**src/rtl/joystick_direction_ctrl.sv**
```systemverilog
// rtl/joystick_direction_ctrl.sv - joystick switch sync/debounce and per-step direction commit
module joystick_direction_ctrl #(
  parameter int         DEBOUNCE_CYCLES = 250000,
  parameter int         CNT_W           = 18,
  parameter logic [1:0] RESET_DIR       = 2'b01
) (
  input  logic       clk,
  input  logic       rst_n,
  input  logic       joy_up_n,
  input  logic       joy_right_n,
  input  logic       joy_down_n,
  input  logic       joy_left_n,
  input  logic       tick,
  output logic [1:0] dir,
  output logic       dir_changed,
  output logic       any_pressed
);

  localparam logic [CNT_W-1:0] CNT_MAX = CNT_W'(DEBOUNCE_CYCLES - 1);
  localparam logic [CNT_W-1:0] CNT_ONE = CNT_W'(1);

  logic [3:0]       raw_n;
  logic [3:0]       meta_n;
  logic [3:0]       sync_n;
  logic [3:0]       sync;
  logic [3:0]       stable;
  logic [CNT_W-1:0] cnt [4];

  logic       cand_valid;
  logic [1:0] cand;
  logic       cand_ok;
  logic [1:0] eff;
  logic       eff_valid;
  logic [1:0] pending;
  logic       pending_valid;

  assign raw_n = {joy_left_n, joy_down_n, joy_right_n, joy_up_n};

  always_ff @(posedge clk or negedge rst_n) begin
    if (!rst_n) begin
      meta_n <= 4'hF;
      sync_n <= 4'hF;
    end else begin
      meta_n <= raw_n;
      sync_n <= meta_n;
    end
  end

  assign sync = ~sync_n;

  // Each counter tracks how long sync has disagreed with stable; it tops out at CNT_MAX.
  always_ff @(posedge clk or negedge rst_n) begin
    if (!rst_n) begin
      stable <= 4'h0;
      for (int i = 0; i < 4; i++) cnt[i] <= '0;
    end else begin
      for (int i = 0; i < 4; i++) begin
        if (sync[i] != stable[i]) begin
          if (cnt[i] == CNT_MAX) begin
            stable[i] <= sync[i];
            cnt[i]    <= '0;
          end else begin
            cnt[i] <= cnt[i] + CNT_ONE;
          end
        end else begin
          cnt[i] <= '0;
        end
      end
    end
  end

  always_comb begin
    cand_valid = 1'b0;
    cand       = 2'b00;
    case (stable)
      4'b0001: begin cand_valid = 1'b1; cand = 2'b00; end
      4'b0010: begin cand_valid = 1'b1; cand = 2'b01; end
      4'b0100: begin cand_valid = 1'b1; cand = 2'b10; end
      4'b1000: begin cand_valid = 1'b1; cand = 2'b11; end
      default: begin cand_valid = 1'b0; cand = 2'b00; end
    endcase
  end

  // Reversal is judged against the committed dir so two presses in one step cannot U-turn.
  assign cand_ok   = cand_valid && (cand != (dir ^ 2'b10));
  assign eff       = cand_ok ? cand : pending;
  assign eff_valid = cand_ok | pending_valid;

  always_ff @(posedge clk or negedge rst_n) begin
    if (!rst_n) begin
      dir           <= RESET_DIR;
      dir_changed   <= 1'b0;
      pending       <= 2'b00;
      pending_valid <= 1'b0;
      any_pressed   <= 1'b0;
    end else begin
      any_pressed <= |stable;
      if (tick && eff_valid) begin
        dir           <= eff;
        dir_changed   <= (eff != dir);
        pending_valid <= 1'b0;
      end else begin
        dir_changed <= 1'b0;
        if (cand_ok) begin
          pending       <= cand;
          pending_valid <= 1'b1;
        end
      end
    end
  end

endmodule

```
**config.mk**
```make
export PLATFORM = ihp-sg13g2
export DESIGN_NAME = joystick_direction_ctrl
export DESIGN_NICKNAME = d
export VERILOG_FILES = /design/src/rtl/joystick_direction_ctrl.sv
export SDC_FILE = /design/constraint.sdc
export NUM_CORES = 1
export LEC_CHECK = 0
export BUFFER_PORTS_ARGS = -buffer_cell sg13g2_buf_2
export CORE_ASPECT_RATIO = 0.6
export CORE_MARGIN = 18
export CORE_UTILIZATION = 60
export CTS_CLUSTER_DIAMETER = 40
export DETAILED_ROUTE_END_ITERATION = 8
export GPL_TIMING_DRIVEN = 0
export PLACE_DENSITY_LB_ADDON = 0.12
export SLEW_MARGIN = 20
export SYNTH_ARGS = -nofsm -noshare
export SYNTH_HDL_FRONTEND = slang
export SYNTH_SLANG_ARGS = --single-unit
```
**constraint.sdc**
```tcl
create_clock -name clk -period 1.9 [get_ports clk]
set_clock_uncertainty 0.1 [all_clocks]
set_input_delay 0.285 -clock clk [delete_from_list [all_inputs] [get_ports clk]]
set_output_delay 0.285 -clock clk [all_outputs]
set_load 0.01 [all_outputs]
```
**ihp-sg13g2_excerpts/config.mk**
```make
# Some lines of ihp-sg13g2/config.mk
# A value set with ?= is a default, which the design's own settings replace.
export DONT_USE_CELLS += \
sg13g2_lgcp_1 \
sg13g2_sighold \
sg13g2_slgcp_1 \
sg13g2_dfrbp_2
export CORE_MARGIN ?= 17.5
export PLACE_DENSITY ?= 0.65
export MIN_ROUTING_LAYER    ?= Metal2
export MAX_ROUTING_LAYER    ?= Metal5
```
**ihp-sg13g2_excerpts/tech.lef**
```lef
# Some lines of ihp-sg13g2/lef/sg13g2_tech.lef
LAYER Metal1
  TYPE ROUTING ;
  DIRECTION HORIZONTAL ;
  PITCH 0.42 ;
  WIDTH 0.16 ;
END Metal1
LAYER Metal2
  TYPE ROUTING ;
  DIRECTION VERTICAL ;
  PITCH 0.48 ;
  WIDTH 0.20 ;
END Metal2
LAYER Metal3
  TYPE ROUTING ;
  DIRECTION HORIZONTAL ;
  PITCH 0.42 ;
  WIDTH 0.20 ;
END Metal3
LAYER Metal4
  TYPE ROUTING ;
  DIRECTION VERTICAL ;
  PITCH 0.48 ;
  WIDTH 0.20 ;
END Metal4
LAYER Metal5
  TYPE ROUTING ;
  DIRECTION HORIZONTAL ;
  PITCH 0.42 ;
  WIDTH 0.20 ;
END Metal5
# Some lines of ihp-sg13g2/lef/sg13g2_stdcell.lef
SITE CoreSite
  CLASS CORE ;
  SIZE 0.48 BY 3.78 ;
END CoreSite
```
**ihp-sg13g2_excerpts/setRC.tcl**
```tcl
# Some lines of ihp-sg13g2/setRC.tcl
# kohm/um and pF/um, for estimates until the routed wires are extracted.
set_layer_rc -layer Metal2 -resistance 2.53519E-03 -capacitance 1.69121E-04
set_layer_rc -layer Metal3 -resistance 1.54329E-03 -capacitance 1.82832E-04
set_layer_rc -layer Metal4 -resistance 6.31424E-04 -capacitance 1.66454E-04
set_layer_rc -layer Metal5 -resistance 6.84051E-04 -capacitance 8.57431E-05
set_wire_rc -signal -resistance 2.07259E-03 -capacitance 1.73072E-04
set_wire_rc -clock -resistance 2.48603E-03 -capacitance 1.44812E-04
```
**ihp-sg13g2_excerpts/cells.lib**
```liberty
/* Excerpt of the cell library that the flow read, with its values unchanged. Cells: for some kinds
   of gate, the type with the most instances after synthesis (run 1). It also covers part of the
   worst setup path after synthesis (run 1). Some of that path's arcs have their delay table, with
   only the index points near the path's slews and loads. Where several tables fit an arc's edges,
   the slowest sets its delay; tables that set no delay on this path are left out. Further tables
   are examples, with their first few index points only. Everything else is left out. */
/* ihp-sg13g2/lib/sg13g2_stdcell_typ_1p20V_25C.lib */
library (sg13g2_stdcell_typ_1p20V_25C) {
  delay_model : table_lookup;
  capacitive_load_unit (1,pf);
  leakage_power_unit : "1pW";
  time_unit : "1ns";
  voltage_unit : "1V";
  input_threshold_pct_fall : 50;
  input_threshold_pct_rise : 50;
  nom_temperature : 25;
  nom_voltage : 1.2;
  output_threshold_pct_fall : 50;
  output_threshold_pct_rise : 50;
  slew_lower_threshold_pct_fall : 20;
  slew_lower_threshold_pct_rise : 20;
  slew_upper_threshold_pct_fall : 80;
  slew_upper_threshold_pct_rise : 80;
  operating_conditions (sg13g2_stdcell_typ_1p20V_25C) {
    process : 1;
    temperature : 25;
    voltage : 1.2;
  }
  lu_table_template (TIMING_DELAY_7x7ds1) {
    variable_1 : input_net_transition;
    variable_2 : total_output_net_capacitance;
  }
  power_lut_template (passive_POWER_7x1ds1) {
    variable_1 : input_transition_time;
  }
  cell (sg13g2_and4_2) {
    area : 16.3296;
    pin (X) {
      direction : "output";
      function : "(A*B*C*D)";
      timing () {
        related_pin : "D";
        timing_sense : positive_unate;
        timing_type : combinational;
        cell_rise (TIMING_DELAY_7x7ds1) {
          index_1 ("0.174, 0.3294, 0.6408");
          index_2 ("0.001, 0.0468");
          values ( \
            "0.218312, 0.318436", \
            "0.252832, 0.35552", \
            "0.306838, 0.415002" \
          );
        }
      }
    }
    pin (A) {
      direction : "input";
      capacitance : 0.00237367;
      rise_capacitance : 0.00236495;
      fall_capacitance : 0.0023824;
    }
    pin (B) {
      direction : "input";
      capacitance : 0.00249258;
      rise_capacitance : 0.00253172;
      fall_capacitance : 0.00245345;
    }
    pin (C) {
      direction : "input";
      capacitance : 0.00249039;
      rise_capacitance : 0.00253879;
      fall_capacitance : 0.00244199;
    }
    pin (D) {
      direction : "input";
      capacitance : 0.0024971;
      rise_capacitance : 0.00255491;
      fall_capacitance : 0.00243929;
    }
  }
  cell (sg13g2_dfrbpq_1) {
    area : 48.9888;
    cell_leakage_power : 510.516;
    pin (Q) {
      direction : "output";
      function : "IQ";
      timing () {
        related_pin : "CLK";
        timing_sense : non_unate;
        timing_type : rising_edge;
        cell_rise (TIMING_DELAY_7x7ds1) {
          index_1 ("0.0186, 0.0966, 0.174");
          index_2 ("0.001, 0.0234, 0.039");
          values ( \
            "0.156312, 0.221556, 0.264872", \
            "0.193883, 0.259702, 0.303134", \
            "0.219552, 0.28525, 0.328671" \
          );
        }
      }
    }
    pin (CLK) {
      direction : "input";
      capacitance : 0.00276968;
      rise_capacitance : 0.00296935;
      fall_capacitance : 0.00253673;
      internal_power () {
        rise_power (passive_POWER_7x1ds1) {
          index_1 ("0.0186, 0.0966, 0.174");
          values ( \
            "0.0110468, 0.0106605, 0.0106869" \
          );
        }
      }
    }
    pin (D) {
      direction : "input";
      capacitance : 0.00141962;
      rise_capacitance : 0.00140953;
      fall_capacitance : 0.00142972;
    }
    pin (RESET_B) {
      direction : "input";
      capacitance : 0.00508666;
      rise_capacitance : 0.00509659;
      fall_capacitance : 0.00507838;
    }
    ff (IQ,IQN) {
      clear : "RESET_B'";
      clocked_on : "CLK";
      next_state : "D";
    }
  }
  cell (sg13g2_inv_1) {
    area : 5.4432;
    cell_leakage_power : 63.0032;
    pin (Y) {
      direction : "output";
      function : "!(A)";
    }
    pin (A) {
      direction : "input";
      capacitance : 0.00286745;
      rise_capacitance : 0.0029192;
      fall_capacitance : 0.00281571;
    }
  }
  cell (sg13g2_nand2_1) {
    area : 7.2576;
    cell_leakage_power : 81.2456;
    pin (Y) {
      direction : "output";
      function : "!(A*B)";
    }
    pin (A) {
      direction : "input";
      capacitance : 0.00288593;
      rise_capacitance : 0.00292764;
      fall_capacitance : 0.00284422;
    }
    pin (B) {
      direction : "input";
      capacitance : 0.00297812;
      rise_capacitance : 0.00309603;
      fall_capacitance : 0.0028602;
    }
  }
  cell (sg13g2_nand4_1) {
    area : 10.8864;
    pin (Y) {
      direction : "output";
      function : "!(A*B*C*D)";
      timing () {
        related_pin : "A";
        timing_sense : negative_unate;
        timing_type : combinational;
        cell_fall (TIMING_DELAY_7x7ds1) {
          index_1 ("0.0186, 0.0966");
          index_2 ("0.001, 0.0234");
          values ( \
            "0.0571422, 0.23621", \
            "0.0832838, 0.269501" \
          );
        }
      }
      timing () {
        related_pin : "D";
        timing_sense : negative_unate;
        timing_type : combinational;
        cell_fall (TIMING_DELAY_7x7ds1) {
          index_1 ("0.0186, 0.0966, 0.174");
          index_2 ("0.001, 0.0234, 0.039");
          values ( \
            "0.0829563, 0.26089, 0.383439", \
            "0.108794, 0.289985, 0.412895", \
            "0.1265, 0.313436, 0.436884" \
          );
        }
      }
    }
    pin (A) {
      direction : "input";
      capacitance : 0.00287103;
      rise_capacitance : 0.00290247;
      fall_capacitance : 0.00283958;
    }
    pin (B) {
      direction : "input";
      capacitance : 0.00301034;
      rise_capacitance : 0.00310698;
      fall_capacitance : 0.00291369;
    }
    pin (C) {
      direction : "input";
      capacitance : 0.00302907;
      rise_capacitance : 0.00313842;
      fall_capacitance : 0.00291972;
    }
    pin (D) {
      direction : "input";
      capacitance : 0.00299934;
      rise_capacitance : 0.00312127;
      fall_capacitance : 0.00287742;
    }
  }
  cell (sg13g2_nor2_1) {
    area : 7.2576;
    cell_leakage_power : 82.9235;
    pin (Y) {
      direction : "output";
      function : "!(A+B)";
    }
    pin (A) {
      direction : "input";
      capacitance : 0.00304068;
      rise_capacitance : 0.00301218;
      fall_capacitance : 0.00306918;
    }
    pin (B) {
      direction : "input";
      capacitance : 0.00291906;
      rise_capacitance : 0.00299277;
      fall_capacitance : 0.00284534;
    }
  }
  cell (sg13g2_nor2_2) {
    area : 10.8864;
    pin (Y) {
      direction : "output";
      function : "!(A+B)";
      timing () {
        related_pin : "B";
        timing_sense : negative_unate;
        timing_type : combinational;
        cell_rise (TIMING_DELAY_7x7ds1) {
          index_1 ("0.0186, 0.0966, 0.174");
          index_2 ("0.001, 0.0234");
          values ( \
            "0.0310609, 0.0993172", \
            "0.0515849, 0.133242", \
            "0.062146, 0.161613" \
          );
        }
      }
    }
    pin (A) {
      direction : "input";
      capacitance : 0.00580332;
      rise_capacitance : 0.0057576;
      fall_capacitance : 0.00584904;
    }
    pin (B) {
      direction : "input";
      capacitance : 0.00560432;
      rise_capacitance : 0.00575112;
      fall_capacitance : 0.00545751;
    }
  }
  cell (sg13g2_nor4_2) {
    area : 21.7728;
    pin (Y) {
      direction : "output";
      function : "!(A+B+C+D)";
      timing () {
        related_pin : "B";
        timing_sense : negative_unate;
        timing_type : combinational;
        cell_rise (TIMING_DELAY_7x7ds1) {
          index_1 ("0.0966, 0.174, 0.3294");
          index_2 ("0.001, 0.0468");
          values ( \
            "0.131772, 0.407908", \
            "0.148284, 0.429142", \
            "0.171035, 0.469407" \
          );
        }
      }
    }
    pin (A) {
      direction : "input";
      capacitance : 0.00575888;
      rise_capacitance : 0.00569235;
      fall_capacitance : 0.0058254;
    }
    pin (B) {
      direction : "input";
      capacitance : 0.00571716;
      rise_capacitance : 0.00569981;
      fall_capacitance : 0.0057345;
    }
    pin (C) {
      direction : "input";
      capacitance : 0.00567206;
      rise_capacitance : 0.00570015;
      fall_capacitance : 0.00564397;
    }
    pin (D) {
      direction : "input";
      capacitance : 0.00553397;
      rise_capacitance : 0.00571868;
      fall_capacitance : 0.00534926;
    }
  }
  cell (sg13g2_xnor2_1) {
    area : 14.5152;
    cell_leakage_power : 194.767;
    pin (Y) {
      direction : "output";
      function : "!(A^B)";
      timing () {
        related_pin : "B";
        timing_sense : positive_unate;
        timing_type : combinational;
        when : "A";
        cell_fall (TIMING_DELAY_7x7ds1) {
          index_1 ("0.0966, 0.174");
          index_2 ("0.001, 0.0234, 0.039");
          values ( \
            "0.103958, 0.197621, 0.261463", \
            "0.124748, 0.219568, 0.283388" \
          );
        }
      }
    }
    pin (A) {
      direction : "input";
      capacitance : 0.00562179;
      rise_capacitance : 0.00565498;
      fall_capacitance : 0.0055886;
    }
    pin (B) {
      direction : "input";
      capacitance : 0.00508831;
      rise_capacitance : 0.00510961;
      fall_capacitance : 0.00506701;
    }
  }
}
```
# Yosys cells after proc, flatten, opt, wreduce, memory -nomap -nowiden
# Cells that the tools add are included.
# op_classes
add_sub_neg	4
eq_ne	14
mux	14
n_bitwise	3
reduce_logical	9
# ops
op	n
two-way mux 18 bit	8
adder 18 x 1 -> 18 bit, second input constant	4
== test 18 bit, second input constant	4
AND reduction 2 bit	4
OR reduction 4 bit	2
one-hot mux 2 bit (3 select lines)	1
== test 4 x 1 -> 1 bit, second input constant	1
== test 4 x 2 -> 1 bit, second input constant	1
== test 4 x 3 -> 1 bit, second input constant	1
== test 4 bit, second input constant	1
two-way mux 1 bit	4
!= test 1 bit	4
!= test 2 bit	2
NOT 4 bit	1
logical AND 1 bit	2
two-way mux 2 bit	1
nonzero test 2 bit	1
NOT 1 bit	1
bitwise OR 1 bit	1
# word_totals
register_bits	91
inputBits	7
output_inout_bits	4
elab_cells	59

# Logic depth before layout (Yosys ltp)
# Gate-level depths: netlist (run 1).
# depth
depth_word	7
mapped_depth	7
mapped_depth_nobuf	6

# Least setup slack after synthesis (run 1)
# No wires, ideal clock.
# synth_timing
kind	reg2reg
from	reg cnt[54] (netlist bit)
to	reg cnt[71] (netlist bit)
setup_ps	119
arrival_time_ps	1247
t_required_ps	1681
slack_ps	434
path_stages_with_launch	7
n_path_buf	0
period_less_slack_ps	1466
cell_sequence	dfrbpq_1 > nand4_1 > nor4_2 > and4_2 > nand4_1 > xnor2_1 > nor2_2
# synth_between
elab_chain_len	3
elab_cells_between_ends	4
cone_classes	1 x add/sub; 1 x eq/ne; 2 x mux
# synth_rtl
item	line	source
from (decl)	27	logic [CNT_W-1:0] cnt [4];
from (signal, indexed assignment)	63	cnt[i] <= cnt[i] + CNT_ONE;
adder 18 x 1 -> 18 bit or == test 18 bit (tied branches)	63, 59	
two-way mux 18 bit *	59	if (cnt[i] == CNT_MAX) begin
two-way mux 18 bit *	58	if (sync[i] != stable[i]) begin
# Every way passes the cells marked *; elsewhere a longest branch is shown, timed or not.
# A chain may end at the register's enable or synchronous reset.

# Worst setup path after layout (run 1)
# layout_timing
from	reg stable[3]
to	reg pending[0]
# layout_between
elab_chain_len	6
elab_cells_between_ends	12
cone_classes	5 x eq/ne; 3 x mux; 1 x bitwise; 3 x reduce/logical
# layout_rtl
item	line	source
from (decl)	26	logic [3:0] stable;
from (signal, indexed assignment)	60	stable[i] <= sync[i];
== test 4 bit, or another cell as far along	75	case (stable)
one-hot mux 2 bit (3 select lines) or OR reduction 4 bit (tied branches)	-	
!= test 2 bit or two-way mux 1 bit (tied branches)	85, 75	
logical AND 1 bit	85	assign cand_ok = cand_valid && (cand != (dir ^ 2'b10));
bitwise OR 1 bit	87	assign eff_valid = cand_ok | pending_valid;
logical AND 1 bit	98	if (tick && eff_valid) begin
to (signal assigned)	105	pending <= cand;
to (decl)	34	logic [1:0] pending;
# Several ways; a longest one is shown, not always the timed one.

# Use of the excerpt's cells after synthesis (run 1)
# synth_cell_usage
cell	n	area_um2
dfrbpq_1	91	4458.0
nor2_1	81	587.9
xnor2_1	39	566.1
nand2_1	26	188.7
inv_1	21	114.3
nand4_1	15	163.3
nor4_2	2	43.5
and4_2	1	16.3
nor2_2	1	10.9
other types (17)	132	1522.2
all cells	409	7671.2

# Cell delays on the worst setup path before layout (run 1)
# No wires, ideal clock.
# synth_launch
kind	reg2reg
launch_clock_arrival_ns	0.0000
# synth_arcs
cell	pins	edges	input_slew_ns	output_load_pF	cell_delay_ns
dfrbpq_1	CLK->Q	rise->rise	0.0000	0.0174	0.1951
nand4_1	A->Y	rise->fall	0.0802	0.0228	0.2574
nor4_2	B->Y	fall->rise	0.2781	0.0139	0.2457
and4_2	D->X	rise->rise	0.1932	0.0144	0.2520
nand4_1	D->Y	rise->fall	0.0654	0.0051	0.1311
xnor2_1	B->Y	fall->fall	0.1009	0.0055	0.1238
nor2_2	B->Y	fall->rise	0.0543	0.0014	0.0418
# synth_capture
arrival_time_ns	1.2468
t_required_ns	1.6807
slack_ns	0.4338

==> results of run 1 <==
## registers in the layout (all words and copies together), names as in the netlist
register	flops
meta_n	4
sync_n	4
pending	2
dir	2
dir_changed	1
stable	4
cnt	72
pending_valid	1
any_pressed	1
## synthesized netlist by cell type
| cell type | instances | area share |
|---|---|---|
| inv_1 | 21 | 0.015 |
| nor3_1 | 9 | 0.011 |
| nor2_2 | 1 | 0.0014 |
| mux2_1 | 8 | 0.019 |
| nand3_1 | 19 | 0.022 |
| nor4_2 | 2 | 0.0057 |
| nor4_1 | 9 | 0.013 |
| nand2b_1 | 11 | 0.013 |
| dfrbpq_1 | 91 | 0.58 |
| nor2b_1 | 2 | 0.0024 |
| or2_1 | 4 | 0.0047 |
| nor2_1 | 81 | 0.077 |
| a22oi_1 | 1 | 0.0014 |
| xor2_1 | 35 | 0.066 |
| buf_2 | 3 | 0.0035 |
| nand2_1 | 26 | 0.025 |
| buf_1 | 7 | 0.0066 |
| xnor2_1 | 39 | 0.074 |
| and4_2 | 1 | 0.0021 |
| and2_1 | 5 | 0.0059 |
| a221oi_1 | 2 | 0.0038 |
| and4_1 | 7 | 0.013 |
| nand4_1 | 15 | 0.021 |
| a21oi_1 | 5 | 0.0059 |
| and3_1 | 2 | 0.0033 |
| o21ai_1 | 3 | 0.0035 |
## layer usage
metal   share of wire  GRT usage  vias up
Metal2           0.50      0.145     1271
Metal1              -          -     1532
Metal4         0.0035          0        0
Metal3           0.49      0.122       10
Metal5              0          0        -
## through the flow
stage / instance area [sq um] / hold slack [ps]
4_1_cts: 8760 / 19.5
2_1_floorplan: 7670 / 83.6
6_report: 8760 / 30.5
3_3_place_gp: 7760 / 83.7
5_1_grt: 8760 / 20.3
3_5_place_dp: 7910 / 84.2
## power by group
group,internal [mW],total (mW),switching (mW)
clock network,1.27,1.84,0.569
logic,0.0326,0.0878,0.0552
registers,2.62,2.64,0.0183
## layout by cell type, fill, tap and decap left out, drive strengths merged, types with 9 or more instances in the layout
cell type   n
nand2b     11
nand4      15
xor2       35
nor4       11
xnor2      39
inv        26
nand2      26
nor2       82
nand3      19
dfrbpq     91
buf        58
nor3        9
## critical path: cells and delay by family, from the launching register on
kind | cells | cell delay, ps
muxes | 1 | 220
buffers and inverters | 3 | 310
DFF | 1 | 170
and+or+nand+nor | 2 | 450
AOI/OAI and AO/OA | 2 | 350
## kinds of logic (layout without fill, tap and decap cells)
family | after synthesis | after routing
simple gates | 194 | 194
flops | 91 | 91
xor+xnor | 74 | 74
buf+inv | 31 | 88
compound gates | 11 | 11
mux | 8 | 8
## layout make-up
| cell class | instances | share of cell area |
|---|---|---|
| clock inverter | 5 | 0.00311 |
| clock buffer | 17 | 0.0856 |
| buffer | 10 | 0.00891 |
| inverter | 21 | 0.0131 |
| timing repair buffer | 35 | 0.0352 |
| multi-input combinational | 287 | 0.345 |
| sequential | 91 | 0.509 |
## what timing repair did
item	CTS	global route
setup buffers	0	0
hold buffers	4	0
gates resized for setup	0	0
hold endpoints to repair	4	0
## worst paths after layout
check / start / endpoint / slack (ps) / cells past startpoint
min in group asynchronous: rst_n / meta_n[3] / 260 / 2
worst min-delay path: tick / pending_valid / 30 / 2
worst min register to register: meta_n[1] / sync_n[1] / 90 / 0
worst max-delay path: stable[3] / pending[0] / 180 / 8
worst max register to register: stable[3] / pending[0] / 180 / 8
max in group asynchronous: rst_n / cnt[0] / 590 / 5
==> results.py, run 1 <==
metrics = {
    "floorplan": {
        "die_x_microns": 182,
        "tap_cells": 0,
        "dieArea_sq_um": 22500,
        "core-area_sq_um": 12100,
        "die_h_microns": 124,
        "start_util": 0.634,
        "ios": 11,
        "rows": 22,
    },
    "grt": {
        "antenna_found_initial": 0,
        "grt_pass1_vias": 3099,
        "track_usage": 0.0663,
        "grt.overflow.total": 0,
        "grt_max_degree": 17,
        "grt_pass1_wl_mm": 17.6,
    },
    "synth": {
        "ys_warn_count": 1,
        "synth-xor-area-share": 0.140,
        "synthMuxAreaShare": 0.0189,
        "synth_comb_area_leader": "simple AND/OR/NAND/NOR gates",
        "synth_seq_area_share": 0.581,
        "synth_compound_gate_area_share": 0.0147,
        "syn-instance-count": 409,
        "syn_area_sq_um": 7670,
        "synth-simple-area-share": 0.220,
        "synth_nets": 416,
        "ys_seq_elements": 91,
        "yosys.cell_types.count": 26,
        "synth.avg_cell_area_sq_um": 18.8,
    },
    "clocking": {
        "cts.clk_slew.worst_paths_ps": 30,
        "cts_root_buf": "buf_8",
        "clk_latency_ps": 300,
        "htreeDepth": 4,
        "cts_tree": "built",
        "cts-buffers-inserted": 17,
        "clock_path_buffers": 2,
        "cts_num_sinks": 91,
    },
    "worst_setup_path": {
        "critPathMaxFanout": 8,
        "max_stage_delay_ps": 340,
        "arrival_ps": 1790,
        "start_kind": "flop",
        "worstPathCellList": "buf_2, buf_1, nand2b_1, a221oi_1, nor3_1, inv_1, o21ai_1, mux2_1",
        "cpMaxStageDelayCell": "nor3_1",
        "crit_path_end_kind": "flop",
        "critical_path_class": "reg -> reg",
        "crit_required_ps": 1970,
    },
    "drt": {
        "drc": 0,
        "wl_metal3_mm": 5.05,
        "ant_nets": 0,
        "viasPerCell": 6.04,
        "firstDrtPassIters": 4,
        "wl_metal4_microns": 36,
        "wire_per_inst_microns": 21.9,
        "postRouteWirelength_mm": 10.2,
        "vias": 2813,
        "drt-initial-drc-count": 75,
        "wl_metal2_mm": 5.12,
    },
    "placement": {
        "post-place-ws_ps": 209,
        "port_buffers": 10,
        "hpwl_mm": 7.01,
        "gp_congestion": 0.453,
        "dp.cells": 440,
    },
    "outcome": {
        "status": "complete, but fails checks",
        "violations": "fanout limit",
    },
    "timing": {
        "drv_fanout": 1,
        "fin_setup_tns_ps": 0,
        "relSlewSlack": 0.847,
        "final_max_slew_viol_count": 0,
        "setup_violations": 0,
        "setup_ws_ps": 182,
        "hold_viol_final": 0,
        "final.period_utilization": 0.904,
        "worst_pin_slew_ps": 384,
        "clock.fmax_mhz": 582,
        "rsz0062_at_grt": "no",
        "period_minus_slack_ps": 1720,
    },
    "finish": {
        "utilization": 0.724,
        "syn2layout_area_growth_pct": 14.1,
        "multiInputGateArea_sq_um": 3020,
        "drive_gt1_frac": 0.0730,
        "layoutNonFillerInstCount": 466,
        "diodes": 0,
        "regArea_sq_um": 4460,
        "fill_cells": 512,
        "nNetsFinal": 470,
    },
    "power": {
        "finalPower_mw": 4.56,
        "power_density_nw_per_um2": 521,
        "vdd_drop_max_mv": 6.88,
        "p_leak_nw": 266,
    },
    "run": {
        "drv_cap": 0,
    },
    "hold_path": {
        "hp-class": "in -> reg",
    },
}
Power figures use the tool's default switching activity.
==> run 2, diff against run 1 <==
==> constraint.sdc (replaced) <==
create_clock -name clk -period 1.65 [get_ports clk]
set_clock_uncertainty 0.1 [all_clocks]
set_input_delay 0.2475 -clock clk [delete_from_list [all_inputs] [get_ports clk]]
set_output_delay 0.2475 -clock clk [all_outputs]
set_load 0.01 [all_outputs]
==> results.py, run 2 (synthesis gave the netlist of run 1 again) <==
metrics = {
    "clocking": {
        "clock_path_buffers": 2,
        "cts.clk_slew.worst_paths_ps": 30,
        "cts_num_sinks": 91,
        "clk_latency_ps": 300,
        "cts-buffers-inserted": 17,
        "cts_root_buf": "buf_8",
        "cts_tree": "built",
        "htreeDepth": 4,
    },
    "outcome": {
        "status": "complete, but fails checks",
        "violations": "fanout limit",
    },
    "timing": {
        "fin_setup_tns_ps": 0,
        "final.period_utilization": 0.928,
        "setup_ws_ps": 118,
        "relSlewSlack": 0.872,
        "worst_pin_slew_ps": 321,
        "hold_viol_final": 0,
        "period_minus_slack_ps": 1530,
        "clock.fmax_mhz": 653,
        "setup_violations": 0,
        "drv_fanout": 1,
        "holdWs_ps": 92.0,
        "final_max_slew_viol_count": 0,
    },
    "worst_setup_path": {
        "start_kind": "flop",
        "path_delay_family": "simple AND/OR/NAND/NOR gates",
        "worstPathCellList": "and4_1, buf_2, nand4_1, nor3_2, nand3_1, xor2_1, nor2_1",
        "arrival_ps": 1600,
        "crit_path_end_kind": "flop",
        "worst-path-buf-inv": 1,
        "critical_path_class": "reg -> reg",
        "cpMaxStageDelayCell": "nand4_1",
        "crit_required_ps": 1720,
        "max_stage_delay_ps": 300,
        "critPathMaxFanout": 6,
    },
    "finish": {
        "nNetsFinal": 476,
        "fill_cells": 508,
        "utilization": 0.731,
        "syn2layout_area_growth_pct": 15.3,
        "mostFrequentLayoutCell": "dfrbpq_1",
        "drive_gt1_frac": 0.0869,
        "regArea_sq_um": 4460,
        "regMostFlops": "cnt",
        "largest_reg_flops": 72,
        "final_area_sq_um": 8850,
        "final_cell_mix": "91 x dfrbpq_1, 79 x nor2_1, 39 x xnor2_1, 35 x xor2_1, 30 x buf_1",
        "multiInputGateArea_sq_um": 3040,
        "diodes": 0,
        "layoutNonFillerInstCount": 472,
    },
    "grt": {
        "grt_pass1_wl_mm": 17.6,
        "grt_pass1_vias": 3103,
        "grt.overflow.total": 0,
        "track_usage": 0.0665,
        "grt_max_degree": 17,
        "antenna_found_initial": 0,
    },
    "floorplan": {
        "die_x_microns": 182,
        "die_h_microns": 124,
        "ios": 11,
        "tap_cells": 0,
        "rows": 22,
        "start_util": 0.634,
        "dieArea_sq_um": 22500,
        "core-area_sq_um": 12100,
    },
    "power": {
        "switching_share": 0.140,
        "finalPower_mw": 5.25,
        "p_leak_nw": 262,
        "combPwrFrac": 0.019,
        "p_int_mw": 4.51,
        "switching_power_mw": 0.737,
        "p_seq_frac": 0.579,
        "vdd_drop_max_mv": 7.92,
        "clock_power_share": 0.402,
        "power_density_nw_per_um2": 594,
    },
    "drt": {
        "viasPerCell": 6.02,
        "postRouteWirelength_mm": 10.2,
        "drc": 0,
        "firstDrtPassIters": 4,
        "ant_nets": 0,
        "drt-initial-drc-count": 77,
        "wire_per_inst_microns": 21.6,
        "vias": 2843,
    },
    "placement": {
        "place_area_sq_um": 7910,
        "port_buffers": 10,
        "hpwl_mm": 7.01,
        "post-place-ws_ps": -41.4,
        "dp.cells": 440,
        "gp_congestion": 0.453,
    },
    "hold_path": {
        "hp-class": "reg -> reg",
    },
    "run": {
        "drv_cap": 0,
    },
}
[run 2: cell types whose count changed in the layout (fill, tap and decap cells not counted), sizes merged]
cell         before  now
dlygate4sd3       4    5
buf              58   63
[run 2: metal layers]
metal / up-vias / GRT usage / wire [microns] / share of wire
Metal1: 1543 / - / - / -
Metal2: 1279 / 0.146 / 5070 / 0.50
Metal3: 21 / 0.122 / 5020 / 0.49
Metal4: 0 / 0 / 122 / 0.012
Metal5: - / 0 / 0 / 0
[run 2: cell type report]
type,count,share of cell area
Clock buffer,17,0.0847
Multi-Input combinational cell,287,0.344
Clock inverter,5,0.00308
Buffer,10,0.00882
Inverter,21,0.0129
Sequential cell,91,0.504
Timing Repair Buffer,41,0.0427
[run 2: path summary, 6_finish.rpt]
check	start	endpoint	slack [ps]	cells after the start
setup / recovery	cnt[37]	cnt[52]	120	7
setup reg to reg	cnt[37]	cnt[52]	120	7
max in group asynchronous	rst_n	cnt[0]	410	5
hold / removal	meta_n[1]	sync_n[1]	90	0
min in group asynchronous	rst_n	meta_n[3]	220	2
hold reg to reg	meta_n[1]	sync_n[1]	90	0
[run 2: timing repair]
item                                    CTS  global route
gates resized for setup                   1             3
setup buffers                             0             5
endpoints found under the setup margin    3            12
hold buffers                              5             0
cloned                                    0             0
hold endpoints to repair                  5             0
pin swaps                                 0             3
[run 2: power groups by stage]
stage	clock network (mW)	registers, mW	logic [mW]
detailed placement	0	3.06	0.0959
global route	2.23	3.04	0.117
finish	2.11	3.04	0.102
floorplan	0	3.06	0.0403
global placement	0	3.07	0.0825
CTS	2.14	3.04	0.105
